File: src/rtl/demux_o4_x1_buf_pkg.sv
// Shared constants for the buffered 1-to-4 demultiplexer: lane select codes,
// default word width and a select-to-one-hot decode helper.
package demux_o4_x1_buf_pkg;

  localparam int DEFAULT_DATA_WIDTH = 32;

  localparam logic [1:0] LANE_RF  = 2'b00;
  localparam logic [1:0] LANE_MEM = 2'b01;
  localparam logic [1:0] LANE_CP0 = 2'b10;
  localparam logic [1:0] LANE_DBG = 2'b11;

  function automatic logic [3:0] lane_onehot(input logic [1:0] sel);
    logic [3:0] onehot;
    case (sel)
      LANE_RF:  onehot = 4'b0001;
      LANE_MEM: onehot = 4'b0010;
      LANE_CP0: onehot = 4'b0100;
      LANE_DBG: onehot = 4'b1000;
      default:  onehot = 4'b0000;
    endcase
    return onehot;
  endfunction

endpackage

File: src/rtl/demux_o4_x1_buf_lane_fifo.sv
// One lane of the demultiplexer: a first-word-fall-through FIFO whose head word
// is driven from registered storage and forced to zero while the lane is empty.
module demux_lane_fifo
  import demux_o4_x1_buf_pkg::*;
#(
  parameter int  DATA_WIDTH = DEFAULT_DATA_WIDTH,
  parameter int  DEPTH      = 2,
  localparam int CNT_W      = $clog2(DEPTH + 1),
  localparam int PTR_W      = $clog2(DEPTH)
) (
  input  logic                  i_clk,
  input  logic                  i_rst_n,
  input  logic                  i_push,
  input  logic [DATA_WIDTH-1:0] i_data,
  input  logic                  i_pop,
  output logic [DATA_WIDTH-1:0] o_data,
  output logic                  o_valid,
  output logic                  o_full,
  output logic [CNT_W-1:0]      o_count
);

  logic [DATA_WIDTH-1:0] mem_r [DEPTH];
  logic [PTR_W-1:0]      wr_ptr_r;
  logic [PTR_W-1:0]      rd_ptr_r;
  logic [CNT_W-1:0]      count_r;
  logic                  valid_s;
  logic                  full_s;
  logic                  push_s;
  logic                  pop_s;

  // Occupancy flags and guarded push/pop strobes (no overflow, no underflow).
  always_comb begin
    valid_s = (count_r != {CNT_W{1'b0}});
    full_s  = (count_r == CNT_W'(DEPTH));
    push_s  = i_push && !full_s;
    pop_s   = i_pop && valid_s;
  end

  // Storage needs no reset: the empty flag masks whatever it holds.
  always_ff @(posedge i_clk) begin
    if (push_s) begin
      mem_r[wr_ptr_r] <= i_data;
    end
  end

  // Pointers wrap naturally because DEPTH is a power of two.
  always_ff @(posedge i_clk or negedge i_rst_n) begin
    if (!i_rst_n) begin
      wr_ptr_r <= {PTR_W{1'b0}};
      rd_ptr_r <= {PTR_W{1'b0}};
    end else begin
      if (push_s) begin
        wr_ptr_r <= wr_ptr_r + PTR_W'(1);
      end
      if (pop_s) begin
        rd_ptr_r <= rd_ptr_r + PTR_W'(1);
      end
    end
  end

  // Occupancy counter; a simultaneous push and pop leaves it unchanged.
  always_ff @(posedge i_clk or negedge i_rst_n) begin
    if (!i_rst_n) begin
      count_r <= {CNT_W{1'b0}};
    end else begin
      case ({push_s, pop_s})
        2'b10:   count_r <= count_r + CNT_W'(1);
        2'b01:   count_r <= count_r - CNT_W'(1);
        default: count_r <= count_r;
      endcase
    end
  end

  // Head word, zero while the lane is empty so outputs never carry stale data.
  always_comb begin
    if (valid_s) begin
      o_data = mem_r[rd_ptr_r];
    end else begin
      o_data = {DATA_WIDTH{1'b0}};
    end
    o_valid = valid_s;
    o_full  = full_s;
    o_count = count_r;
  end

endmodule

File: src/rtl/demux_o4_x1_buf.sv
// Buffered 1-to-4 demultiplexer: steers each accepted word into one of four
// independently drained lane FIFOs selected by i_control.
module demux_o4_x1_buf
  import demux_o4_x1_buf_pkg::*;
#(
  parameter int  DATA_WIDTH = DEFAULT_DATA_WIDTH,
  parameter int  DEPTH      = 2,
  localparam int CNT_W      = $clog2(DEPTH + 1)
) (
  input  logic                  i_clk,
  input  logic                  i_rst_n,
  input  logic [DATA_WIDTH-1:0] i_data,
  input  logic [1:0]            i_control,
  input  logic                  i_valid,
  output logic                  o_ready,
  output logic [DATA_WIDTH-1:0] o_data0,
  output logic [DATA_WIDTH-1:0] o_data1,
  output logic [DATA_WIDTH-1:0] o_data2,
  output logic [DATA_WIDTH-1:0] o_data3,
  output logic [3:0]            o_valid,
  input  logic [3:0]            i_ready,
  output logic [CNT_W-1:0]      o_count0,
  output logic [CNT_W-1:0]      o_count1,
  output logic [CNT_W-1:0]      o_count2,
  output logic [CNT_W-1:0]      o_count3
);

  logic [DATA_WIDTH-1:0] lane_data_s  [4];
  logic [CNT_W-1:0]      lane_count_s [4];
  logic [3:0]            lane_valid_s;
  logic [3:0]            lane_full_s;
  logic [3:0]            push_sel_s;
  logic [3:0]            pop_sel_s;

  // A full lane stays not-ready even if it drains this cycle (no pass-through).
  always_comb begin
    case (i_control)
      LANE_RF:  o_ready = !lane_full_s[0];
      LANE_MEM: o_ready = !lane_full_s[1];
      LANE_CP0: o_ready = !lane_full_s[2];
      LANE_DBG: o_ready = !lane_full_s[3];
      default:  o_ready = 1'b0;
    endcase
  end

  // Select decode for the push and consumer-side pop gating.
  always_comb begin
    push_sel_s = lane_onehot(i_control) & {4{i_valid && o_ready}};
    pop_sel_s  = i_ready & lane_valid_s;
  end

  for (genvar k = 0; k < 4; k++) begin : g_lane
    demux_lane_fifo #(
      .DATA_WIDTH (DATA_WIDTH),
      .DEPTH      (DEPTH)
    ) u_fifo (
      .i_clk   (i_clk),
      .i_rst_n (i_rst_n),
      .i_push  (push_sel_s[k]),
      .i_data  (i_data),
      .i_pop   (pop_sel_s[k]),
      .o_data  (lane_data_s[k]),
      .o_valid (lane_valid_s[k]),
      .o_full  (lane_full_s[k]),
      .o_count (lane_count_s[k])
    );
  end

  // Flatten the per-lane results onto the named output ports.
  always_comb begin
    o_valid  = lane_valid_s;
    o_data0  = lane_data_s[0];
    o_data1  = lane_data_s[1];
    o_data2  = lane_data_s[2];
    o_data3  = lane_data_s[3];
    o_count0 = lane_count_s[0];
    o_count1 = lane_count_s[1];
    o_count2 = lane_count_s[2];
    o_count3 = lane_count_s[3];
  end

endmodule
File: config.mk
export PLATFORM = ihp-sg13g2
export DESIGN_NAME = demux_o4_x1_buf
export DESIGN_NICKNAME = d
export VERILOG_FILES = /design/src/rtl/demux_o4_x1_buf_pkg.sv /design/src/rtl/demux_o4_x1_buf_lane_fifo.sv /design/src/rtl/demux_o4_x1_buf.sv
export SDC_FILE = /design/constraint.sdc
export NUM_CORES = 1
export LEC_CHECK = 0
export BUFFER_PORTS_ARGS = -buffer_cell sg13g2_buf_2
export CAP_MARGIN = 25
export CORE_UTILIZATION = 41
export CTS_BUF_LIST = sg13g2_buf_2 sg13g2_buf_4 sg13g2_buf_8
export DETAILED_ROUTE_END_ITERATION = 8
export HOLD_SLACK_MARGIN = 0.05
export PLACE_DENSITY = 0.6
export REMOVE_ABC_BUFFERS = 1
export SLEW_MARGIN = 20
export SYNTH_ARGS = -nofsm -noshare
export SYNTH_HDL_FRONTEND = slang
export SYNTH_HIERARCHICAL = 1
export SYNTH_SLANG_ARGS = --single-unit
export TNS_END_PERCENT = 1
File: constraint.sdc
create_clock -name i_clk -period 3.5 [get_ports i_clk]
set_clock_uncertainty 0.2 [all_clocks]
set_input_delay 0.175 -clock i_clk [delete_from_list [all_inputs] [get_ports i_clk]]
set_output_delay 0.175 -clock i_clk [all_outputs]
set_load 0.01 [all_outputs]
* Word-level counts from Yosys, hierarchy flattened
Memories as Yosys holds them, arrays and structs flattened. Index checks and enable logic that the tools add are counted.
Cells by class: multiplexer cells 18, reductions and logical operators 22, bitwise logic cells 2, $add $sub $neg 16, equal/unequal tests 15
Operator list (number):
- $mux 32 | 4
- $eq 2x2->1 const B | 10
- $pmux 2 s2 | 4
- $pmux 4 s4 | 1
- $reduce_bool 2->1 | 8
- $eq 2x1->1 const B | 5
- $logic_and 1x1->1 | 9
- $add 1x1->1 const B | 8
- $add 2x1->2 const B | 4
- $and 4x4->4 | 2
- $mux 1 | 8
- $sub 2x1->2 const B | 4
- $logic_not 1->1 | 4
- $pmux 1 s4 | 1
- $logic_not 2->1 | 1
Storage, ports and cells: input bits 41, memories 4, register bits 16, output and inout port bits 141, RAM bits 256, logic and storage cells 89
Memory list:
- g_lane[0].u_fifo.mem_r | words 2, width 32, read ports 1, clocked after Yosys merged registers in 0, wr ports 1, RTL line demux_o4_x1_buf_lane_fifo.sv:22 | logic [DATA_WIDTH-1:0] mem_r [DEPTH];
- g_lane[1].u_fifo.mem_r | words 2, width 32, read ports 1, clocked after Yosys merged registers in 0, wr ports 1, RTL line demux_o4_x1_buf_lane_fifo.sv:22
- g_lane[2].u_fifo.mem_r | words 2, width 32, read ports 1, clocked after Yosys merged registers in 0, wr ports 1, RTL line demux_o4_x1_buf_lane_fifo.sv:22
- g_lane[3].u_fifo.mem_r | words 2, width 32, read ports 1, clocked after Yosys merged registers in 0, wr ports 1, RTL line demux_o4_x1_buf_lane_fifo.sv:22

* Longest topological paths before layout
Gate-level depths: netlist (run 1).
depth after elaboration 8, gate-level depth with buffers 7, gate-level depth less buffers 6

* Hierarchy
The synthesis (run 1) kept the hierarchy.
Modules (own cells, without submodules):
- demux_lane_fifo (g_lane[0].u_fifo ...) | times used 3, area each 5724.4 µm², sequential area each 3331.2 µm², cells an instance 266
- demux_lane_fifo (g_lane[3].u_fifo) | times used 1, area each 5753.5 µm², sequential area each 3331.2 µm², cells an instance 268
- demux_o4_x1_buf | times used 1, area each 137.9 µm², sequential area each 0.0 µm², cells an instance 13

* Worst setup path after synthesis (run 1)
Ideal clock, no wire load.
kind register to register, start reg g_lane[3].u_fifo.count_r[0], end mem g_lane[3].u_fifo/mem_r[0][0] in the netlist's numbering, period minus slack after synthesis 1.632 ns, data required time 3.178 ns, library setup time 0.122 ns, stages on the path, launching flop included 8, buffers on the path 1, slack 1.868 ns, arrival 1.310 ns, path through dfrbpq_1 nand2b_2 inv_4 nor3_1 inv_1 nor3_2 buf_8 mux2_1
On the way: longest elaborated chain between the ends 8
RTL lines:
- start, declared | RTL line demux_o4_x1_buf_lane_fifo.sv:25 | logic [CNT_W-1:0] count_r;
- start signal, assigned | RTL line demux_o4_x1_buf_lane_fifo.sv:64 | count_r <= {CNT_W{1'b0}};
- start signal, assigned | RTL line demux_o4_x1_buf_lane_fifo.sv:67 | 2'b10: count_r <= count_r + CNT_W'(1);
- start signal, assigned | RTL line demux_o4_x1_buf_lane_fifo.sv:68 | 2'b01: count_r <= count_r - CNT_W'(1);
- $eq 2x2->1 | RTL line demux_o4_x1_buf_lane_fifo.sv:34 | full_s = (count_r == CNT_W'(DEPTH));
- net lane_full_s[3] | RTL line demux_o4_x1_buf.sv:31 | logic [3:0] lane_full_s;
- $logic_not 1->1 | RTL line demux_o4_x1_buf.sv:41 | LANE_DBG: o_ready = !lane_full_s[3];
- $pmux 1 s4 | RTL line demux_o4_x1_buf.sv:37 | case (i_control)
- $logic_and 1x1->1 | RTL line demux_o4_x1_buf.sv:48 | push_sel_s = lane_onehot(i_control) & {4{i_valid && o_ready}};
- $and 4x4->4 | RTL line demux_o4_x1_buf.sv:48
- net push_sel_s[3] | RTL line demux_o4_x1_buf.sv:32 | logic [3:0] push_sel_s;
- $logic_and 1x1->1 | RTL line demux_o4_x1_buf_lane_fifo.sv:35 | push_s = i_push && !full_s;
- $mux 1 | RTL line demux_o4_x1_buf_lane_fifo.sv:41 | if (push_s) begin
- $mux 1 (implied by the code) | RTL line demux_o4_x1_buf_lane_fifo.sv:42 | mem_r[wr_ptr_r] <= i_data;
- end, declared | RTL line demux_o4_x1_buf_lane_fifo.sv:22
The timed path passes the listed nets, and every way through them passes these cells.

* Worst setup path in the final report (run 1)
start in i_valid, end mem g_lane[3].u_fifo/mem_r[1][13] in the netlist's numbering
On the way: longest elaborated chain between the ends 5
RTL lines:
- start, declared | RTL line demux_o4_x1_buf.sv:14 | input logic i_valid,
- $logic_and 1x1->1 | RTL line demux_o4_x1_buf.sv:48
- $and 4x4->4 | RTL line demux_o4_x1_buf.sv:48
- net push_sel_s[3] | RTL line demux_o4_x1_buf.sv:32
- $logic_and 1x1->1 | RTL line demux_o4_x1_buf_lane_fifo.sv:35
- $mux 1 | RTL line demux_o4_x1_buf_lane_fifo.sv:41
- $mux 1 (implied by the code) | RTL line demux_o4_x1_buf_lane_fifo.sv:42
The timed path passes the listed nets, and every way through them passes these cells.

==> results of run 1 <==
-- cell type report --
type | count | area [um^2] | share of cell area (%)
multi-input cells | 724 | 8764 | 31.13
flip-flops and latches | 272 | 13330 | 47.34
repair buffers | 313 | 2967 | 10.54
inverters | 14 | 81.65 | 0.2900
clock buffers | 49 | 1156 | 4.106
tie cells | 256 | 1858 | 6.600
-- worst max-delay path by stage --
stage	slack, ns	startpoint	cells after the start	endpoint
5_1_grt	0.81	i_valid	9	g_lane[3].u_fifo/mem_r[1][15]$_DFFE_PP_
3_3_place_gp	1.31	g_lane[0].u_fifo/o_count[1]$_DFFE_PN0P_	7	g_lane[0].u_fifo/mem_r[0][24]$_DFFE_PP_
3_5_place_dp	1.25	g_lane[1].u_fifo/o_count[0]$_DFFE_PN0P_	7	g_lane[1].u_fifo/mem_r[1][15]$_DFFE_PP_
2_1_floorplan	1.31	g_lane[3].u_fifo/o_count[0]$_DFFE_PN0P_	6	g_lane[3].u_fifo/mem_r[0][0]$_DFFE_PP_
4_1_cts	0.99	i_valid	9	g_lane[3].u_fifo/mem_r[1][15]$_DFFE_PP_
6_report	0.96	i_valid	9	g_lane[3].u_fifo/mem_r[1][13]$_DFFE_PP_
-- through the flow --
stage | area (um^2) | hold WS [ns] | worst slack [ns] | std cells
5_1_grt | 28150 | 0.09472 | 0.8115 | 1628
3_5_place_dp | 26360 | 0.09542 | 1.254 | 1540
4_1_cts | 28150 | 0.05979 | 0.9931 | 1628
3_3_place_gp | 26360 | 0.09186 | 1.308 | 1540
6_report | 28150 | 0.08465 | 0.9556 | 1628
2_1_floorplan | 24030 | 0.07201 | 1.307 | 1266
-- layout by cell type (no fill, tap or decap) --
cell type | synthesis | layout
nor2_1 | 8 | 8
nand3_1 | 4 | 4
buf_2 | 1 | 188
nor3_1 | 4 | 4
dlygate4sd3_1 | 0 | 39
xnor2_1 | 5 | 5
nor2b_1 | 4 | 4
inv_4 | 1 | 1
and3_1 | 1 | 1
and2_1 | 8 | 8
o21ai_1 | 10 | 10
inv_1 | 13 | 13
mux2_1 | 256 | 256
buf_8 | 24 | 49
nand2b_2 | 1 | 1
buf_1 | 40 | 86
nand3b_1 | 1 | 1
nor2b_2 | 3 | 3
nand2_1 | 134 | 134
tiehi | 4 | 256
mux4_1 | 1 | 1
dfrbpq_1 | 272 | 272
nor3_2 | 7 | 7
a21oi_1 | 140 | 140
nand2b_1 | 137 | 137
-- registers in the layout, indices dropped and copies added, names as in the netlist --
register and cells:
g_lane.u_fifo/wr_ptr_r 4, g_lane.u_fifo/o_count 8, g_lane.u_fifo/mem_r 256, g_lane.u_fifo/rd_ptr_r 4
-- power groups by stage --
stage	Clock, mW	Combinational (mW)	Sequential [mW]
floorplan	0	2.03	6.80
global placement	0	3.28	6.85
detailed placement	0	3.31	6.88
CTS	1.85	3.36	6.84
global route	1.96	3.67	6.96
finish	1.83	3.29	6.83
-- cell families after synthesis --
group,Yosys count,synth area share [%]
compound gates,150,5.900
xor+xnor,5,0.3147
buf+inv,79,4.106
flops,272,57.77
mux,257,20.30
other cells,4,0.1259
simple gates,312,11.48
-- metal layers --
layer   vias to the layer above  routed length, um
Metal1                     4724                  -
Metal2                     3913              24330
Metal3                       50              21510
Metal4                        2                233
Metal5                        -                  7
-- worst reg2reg max path: cells and delay by family (launching register included) --
family / cells / stage delay, ns
buffers and inverters: 3 / 0.74
and+or+nand+nor: 3 / 0.74
DFF: 1 / 0.25
muxes: 1 / 0.22
==> out/metrics.cfg, run 1 <==
[status]
status=complete, no violations

[routing]
drt_pass1_iterations=5
dr_total_vias=8689
drc=0
via_per_inst=5.337
drt_iter0_drc=300
ant_nets=0
drt-total-wl_um=46080
drt-wirelength-per-cell_um=28.30

[worst_setup_path]
startpoint_type=input port
path_delay_family=buffers and inverters
cp.required_ns=3.46
critPathMaxStageDelay_ns=0.40
cpMaxStageDelayCell=dlygate4sd3_1
r2r_cells=7
crit_fanout=8
cp-end-kind=register
crit_type=input port to register
cp_cell_sequence=dlygate4sd3_1 -> buf_2 -> nand2_1 -> dlygate4sd3_1 -> nor3_1 -> and3_1 -> buf_1 -> buf_1 -> mux2_1
ff2ff_setup_slack_ns=1.22
critPathBufInv=5
worstPathArrival_ns=2.51
reg2reg_to=g_lane[1].u_fifo/mem_r[1][15]$_DFFE_PP_
r2r_start=g_lane[1].u_fifo/o_count[0]$_DFFE_PN0P_

[cts]
clock-root-buffer=buf_8
ctsResizeCount=0
numCtsBuffers=43
clkLatencyLatePin_ns=0.28
cts.clk_slew.worst_paths_ns=0.03
clock-sinks=272
postCtsSetupBuffers=0
hold_buffers=39
cts_tree=built
cts-htree-levels=3
cts.path.max_buffers=3

[global_routing]
overflow=0
globalRouteTotalUtil_pct=8.102
grt_max_degree=9
grt_use_metal3_pct=13.97
grtUsagemetal4_pct=0
metal2_usage_pct=18.85
antenna_found_initial=0
first_global_vias=9500
grt_pass1_wl_um=69290
grt-busiest-layer=Metal2

[power]
power_mw=11.95
p_clk_share_pct=15.3
p_sw_mw=2.908
p_seq_share_pct=57.2
ir_drop_mv=10.90
p_per_area_nw_per_um2=424.4
leakage_nw=1879
p_comb_share_pct=27.5
cell_internal_pwr_mw=9.037
p_sw_share_pct=24.34

[timing]
setup_viol=0
maxSlewHeadroom_pct=82.49
setup_tns_ns=0
final_hold_viol_count=0
drv_fanout=0
fin_crit_sh_pct=72.70
clock.fmax_ghz=0.3930
slew_viol_final=0
rsz0062_at_grt=no
period_minus_slack_ns=2.544
worst_pin_slew_ns=0.4391

[placed_design]
port_buffers=181
gp_congestion=0.5123
post-dp-hpwl_um=35620

[die]
fp.dieH_um=272.2
io_pins=182
tap_cells=0
rows=62
start_util_pct=41.59
die-area_um2=74080
core-area_um2=55460
die-width_um=272.2

[worst_hold_path]
worstHoldEndpoint=g_lane[3].u_fifo/wr_ptr_r$_DFFE_PN0P_
holdPathStages=5
min_from=i_control[0]
worstHoldPathType=input port to register

[yosys]
synthMostInstantiatedCell=dfrbpq_1
synth_seq_cells=272
synth_cells=1079
ys.warnings.count=7
synth_common_cells=dfrbpq_1, mux2_1, a21oi_1, nand2b_1, nand2_1
synth_top_cells_by_area=dfrbpq_1, mux2_1, a21oi_1
yosys.area.top_type=dfrbpq_1
netlist_area_um2=23060
syn_area_per_cell_um2=21.38
ys_types=24
synth_ff_type=dfrbpq_1
yosysSeqAreaShare_pct=57.77
netlist.area_leader.share_pct=57.77

[final_layout]
diodes=0
postLayoutCoreUtil_pct=50.76
fillers=3072
areaGrowthSynthToFinish_pct=22.05
drive_gt1_share_pct=15.29
nNetsFinal=1665

[flow_run]
drv_cap=0

(Power assumes the default switching activity.)
==> inputs of run 2 (changes only) <==
Clock period 3.5 ns to 2.57 ns, I/O delays scaled along.
==> run 2 against run 1 <==
  * Register-to-register slack got worse by 0.70 ns
  * Non-clock buffer count up 16
  * Utilization grew 0.43 points
  * Critical path type unchanged
  * Largest cell class unchanged
  * Largest power group unchanged
  * Highest routed layer is now Metal4
==> out/metrics.cfg, run 2 (synthesis gave the netlist of run 1 again) <==
[status]
status=complete, no violations

[final_layout]
largest_reg_flops=256  ; unchanged
regMostFlops=g_lane.u_fifo/mem_r
diodes=0  ; unchanged
final_area_um2=28390  ; +0.84%
areaGrowthSynthToFinish_pct=23.08
final_cell_mix=dfrbpq_1, mux2_1, tiehi
nNetsFinal=1681  ; +0.96%
drive_gt1_share_pct=15.88  ; +0.58 points
stdcell_count=1644  ; +0.98%
final_common_cell=dfrbpq_1

[timing]
final_hold_viol_count=0  ; unchanged
fin_crit_sh_pct=89.33
setup_viol=0  ; unchanged
maxSlewHeadroom_pct=78.71  ; -3.8 points
rsz0062_at_grt=no
worst_pin_slew_ns=0.5339  ; +0.09486 ns
period_minus_slack_ns=2.296
drv_fanout=0  ; unchanged
clock.fmax_ghz=0.4356
slew_viol_final=0  ; unchanged
setup_tns_ns=0  ; unchanged

[placed_design]
placed_cells=1552  ; +0.78%
port_buffers=181  ; unchanged
post-dp-hpwl_um=35990  ; +1.1%
gp_congestion=0.5150  ; +0.53%
placed_area_um2=26530  ; +0.65%

[cts]
postCtsSetupBuffers=0  ; unchanged
clkLatencyLatePin_ns=0.29  ; about the same
cts-htree-levels=3  ; unchanged
cts.clk_slew.worst_paths_ns=0.03  ; about the same
clock-sinks=272  ; unchanged
clock-root-buffer=buf_8
cts.path.max_buffers=3  ; unchanged
numCtsBuffers=43  ; unchanged
cts_tree=built

[power]
p_sw_mw=3.967  ; +36%
p_comb_share_pct=27.8  ; +0.3 points
p_sw_share_pct=24.31  ; -0.034 points
ir_drop_mv=8.070  ; -26%
p_seq_share_pct=57.0  ; -0.2 points
p_per_area_nw_per_um2=574.8  ; +35%
p_clk_share_pct=15.1  ; -0.2 points
leakage_nw=1859  ; -1.1%
cell_internal_pwr_mw=12.35  ; +37%

[worst_setup_path]
cp.depth=9  ; unchanged
crit_fanout=8  ; unchanged
crit_type=input port to register
critPathMaxStageDelay_ns=0.42  ; +0.02 ns
worstPathArrival_ns=2.26  ; -0.25 ns
path_delay_family=buffers and inverters
r2r_cells=6  ; -1
cpMaxStageDelayCell=and3_1
cp_cell_sequence=dlygate4sd3_1 -> buf_2 -> nand2_1 -> dlygate4sd3_1 -> nor3_1 -> and3_1 -> buf_8 -> buf_2 -> mux2_1
cp.required_ns=2.54  ; -0.92 ns
critPathBufInv=5  ; unchanged
startpoint_type=input port
cp-end-kind=register

[global_routing]
grt_pass1_wl_um=69610  ; +0.47%
grt_max_degree=9  ; unchanged
globalRouteTotalUtil_pct=8.178  ; +0.076 points
first_global_vias=9515  ; +0.16%
overflow=0  ; unchanged
antenna_found_initial=0  ; unchanged

[flow_run]
drv_cap=0  ; unchanged

[die]
start_util_pct=41.59  ; unchanged
io_pins=182  ; unchanged
core-area_um2=55460  ; unchanged
die-area_um2=74080  ; unchanged
tap_cells=0  ; unchanged
rows=62  ; unchanged
fp.dieH_um=272.2  ; unchanged
die-width_um=272.2  ; unchanged

[routing]
drt_iter0_drc=359  ; +20%
drt-total-wl_um=46540  ; +1.0%
dr_total_vias=8778  ; +1.0%
ant_nets=0  ; unchanged
drt_pass1_iterations=4  ; -1
drt-wirelength-per-cell_um=28.31  ; about the same
drc=0  ; unchanged
via_per_inst=5.339  ; about the same

[worst_hold_path]
holdPathStages=6  ; +1
worstHoldPathType=input port to register

[run 2: cell types whose count changed in the layout (fill, tap and decap cells not counted), sizes merged]
cell / delta
buf: +12
dlygate4sd3: +4
[run 2: what timing repair did]
| item | in CTS | in global routing |
|---|---|---|
| hold endpoints to repair | 273 | 0 |
| hold buffers | 43 | 0 |
| gates resized for setup | 0 | 0 |
[run 2: area by class of cell]
| class | count | area [um^2] |
|---|---|---|
| sequential | 272 | 13330 |
| tie | 256 | 1858 |
| multi-input combinational | 724 | 8764 |
| timing repair buffer | 329 | 3204 |
| fill | 3108 | 27070 |
| inverter | 14 | 81.65 |
| clock buffer | 49 | 1156 |
[run 2: per-stage QoR]
stage	hold slack (ns)	setup WS, ns	total power [mW]	utilization, %
floorplan	0.02551	0.3772	12.03	-
global placement	0.09918	0.5285	13.84	47.84
detailed placement	0.1013	0.4796	13.94	47.84
CTS	0.05525	0.3047	16.48	51.19
global route	0.09619	0.1773	17.21	51.19
finish	0.08823	0.2742	16.32	51.19
[run 2: tightest hold or removal path, stage by stage]
cell      delay, ns
buf_2          0.07
nand2_1        0.05
nor3_1         0.06
inv_1          0.08
o21ai_1        0.09
nand2b_1       0.04
[run 2: power by group through the flow]
stage / clock network [mW] / logic, mW / registers (mW)
after detailed placement: 0 / 4.55 / 9.38
after global routing: 2.67 / 5.07 / 9.48
after floorplan: 0 / 2.76 / 9.27
final: 2.47 / 4.54 / 9.31
after global placement: 0 / 4.50 / 9.34
after CTS: 2.52 / 4.64 / 9.32
[run 2: final timing paths]
path	from	to	slack, ns
setup / recovery	i_valid	g_lane[3].u_fifo/mem_r[1][4]$_DFFE_PP_	0.27
hold / removal	i_control[1]	g_lane[2].u_fifo/wr_ptr_r$_DFFE_PN0P_	0.09
setup reg to reg	g_lane[0].u_fifo/o_count[0]$_DFFE_PN0P_	g_lane[0].u_fifo/mem_r[1][1]$_DFFE_PP_	0.52
hold reg to reg	g_lane[3].u_fifo/wr_ptr_r$_DFFE_PN0P_	g_lane[3].u_fifo/wr_ptr_r$_DFFE_PN0P_	0.11
max in group asynchronous	i_rst_n	g_lane[3].u_fifo/rd_ptr_r$_DFFE_PN0P_	1.45
min in group asynchronous	i_rst_n	g_lane[1].u_fifo/o_count[0]$_DFFE_PN0P_	0.21
[run 2: metal layers]
metal	up-vias	wire (um)	track usage, %
Metal3	57	22010	14.16
Metal2	3964	24190	18.94
Metal4	0	339	0
Metal1	4757	-	-
Metal5	-	0	0
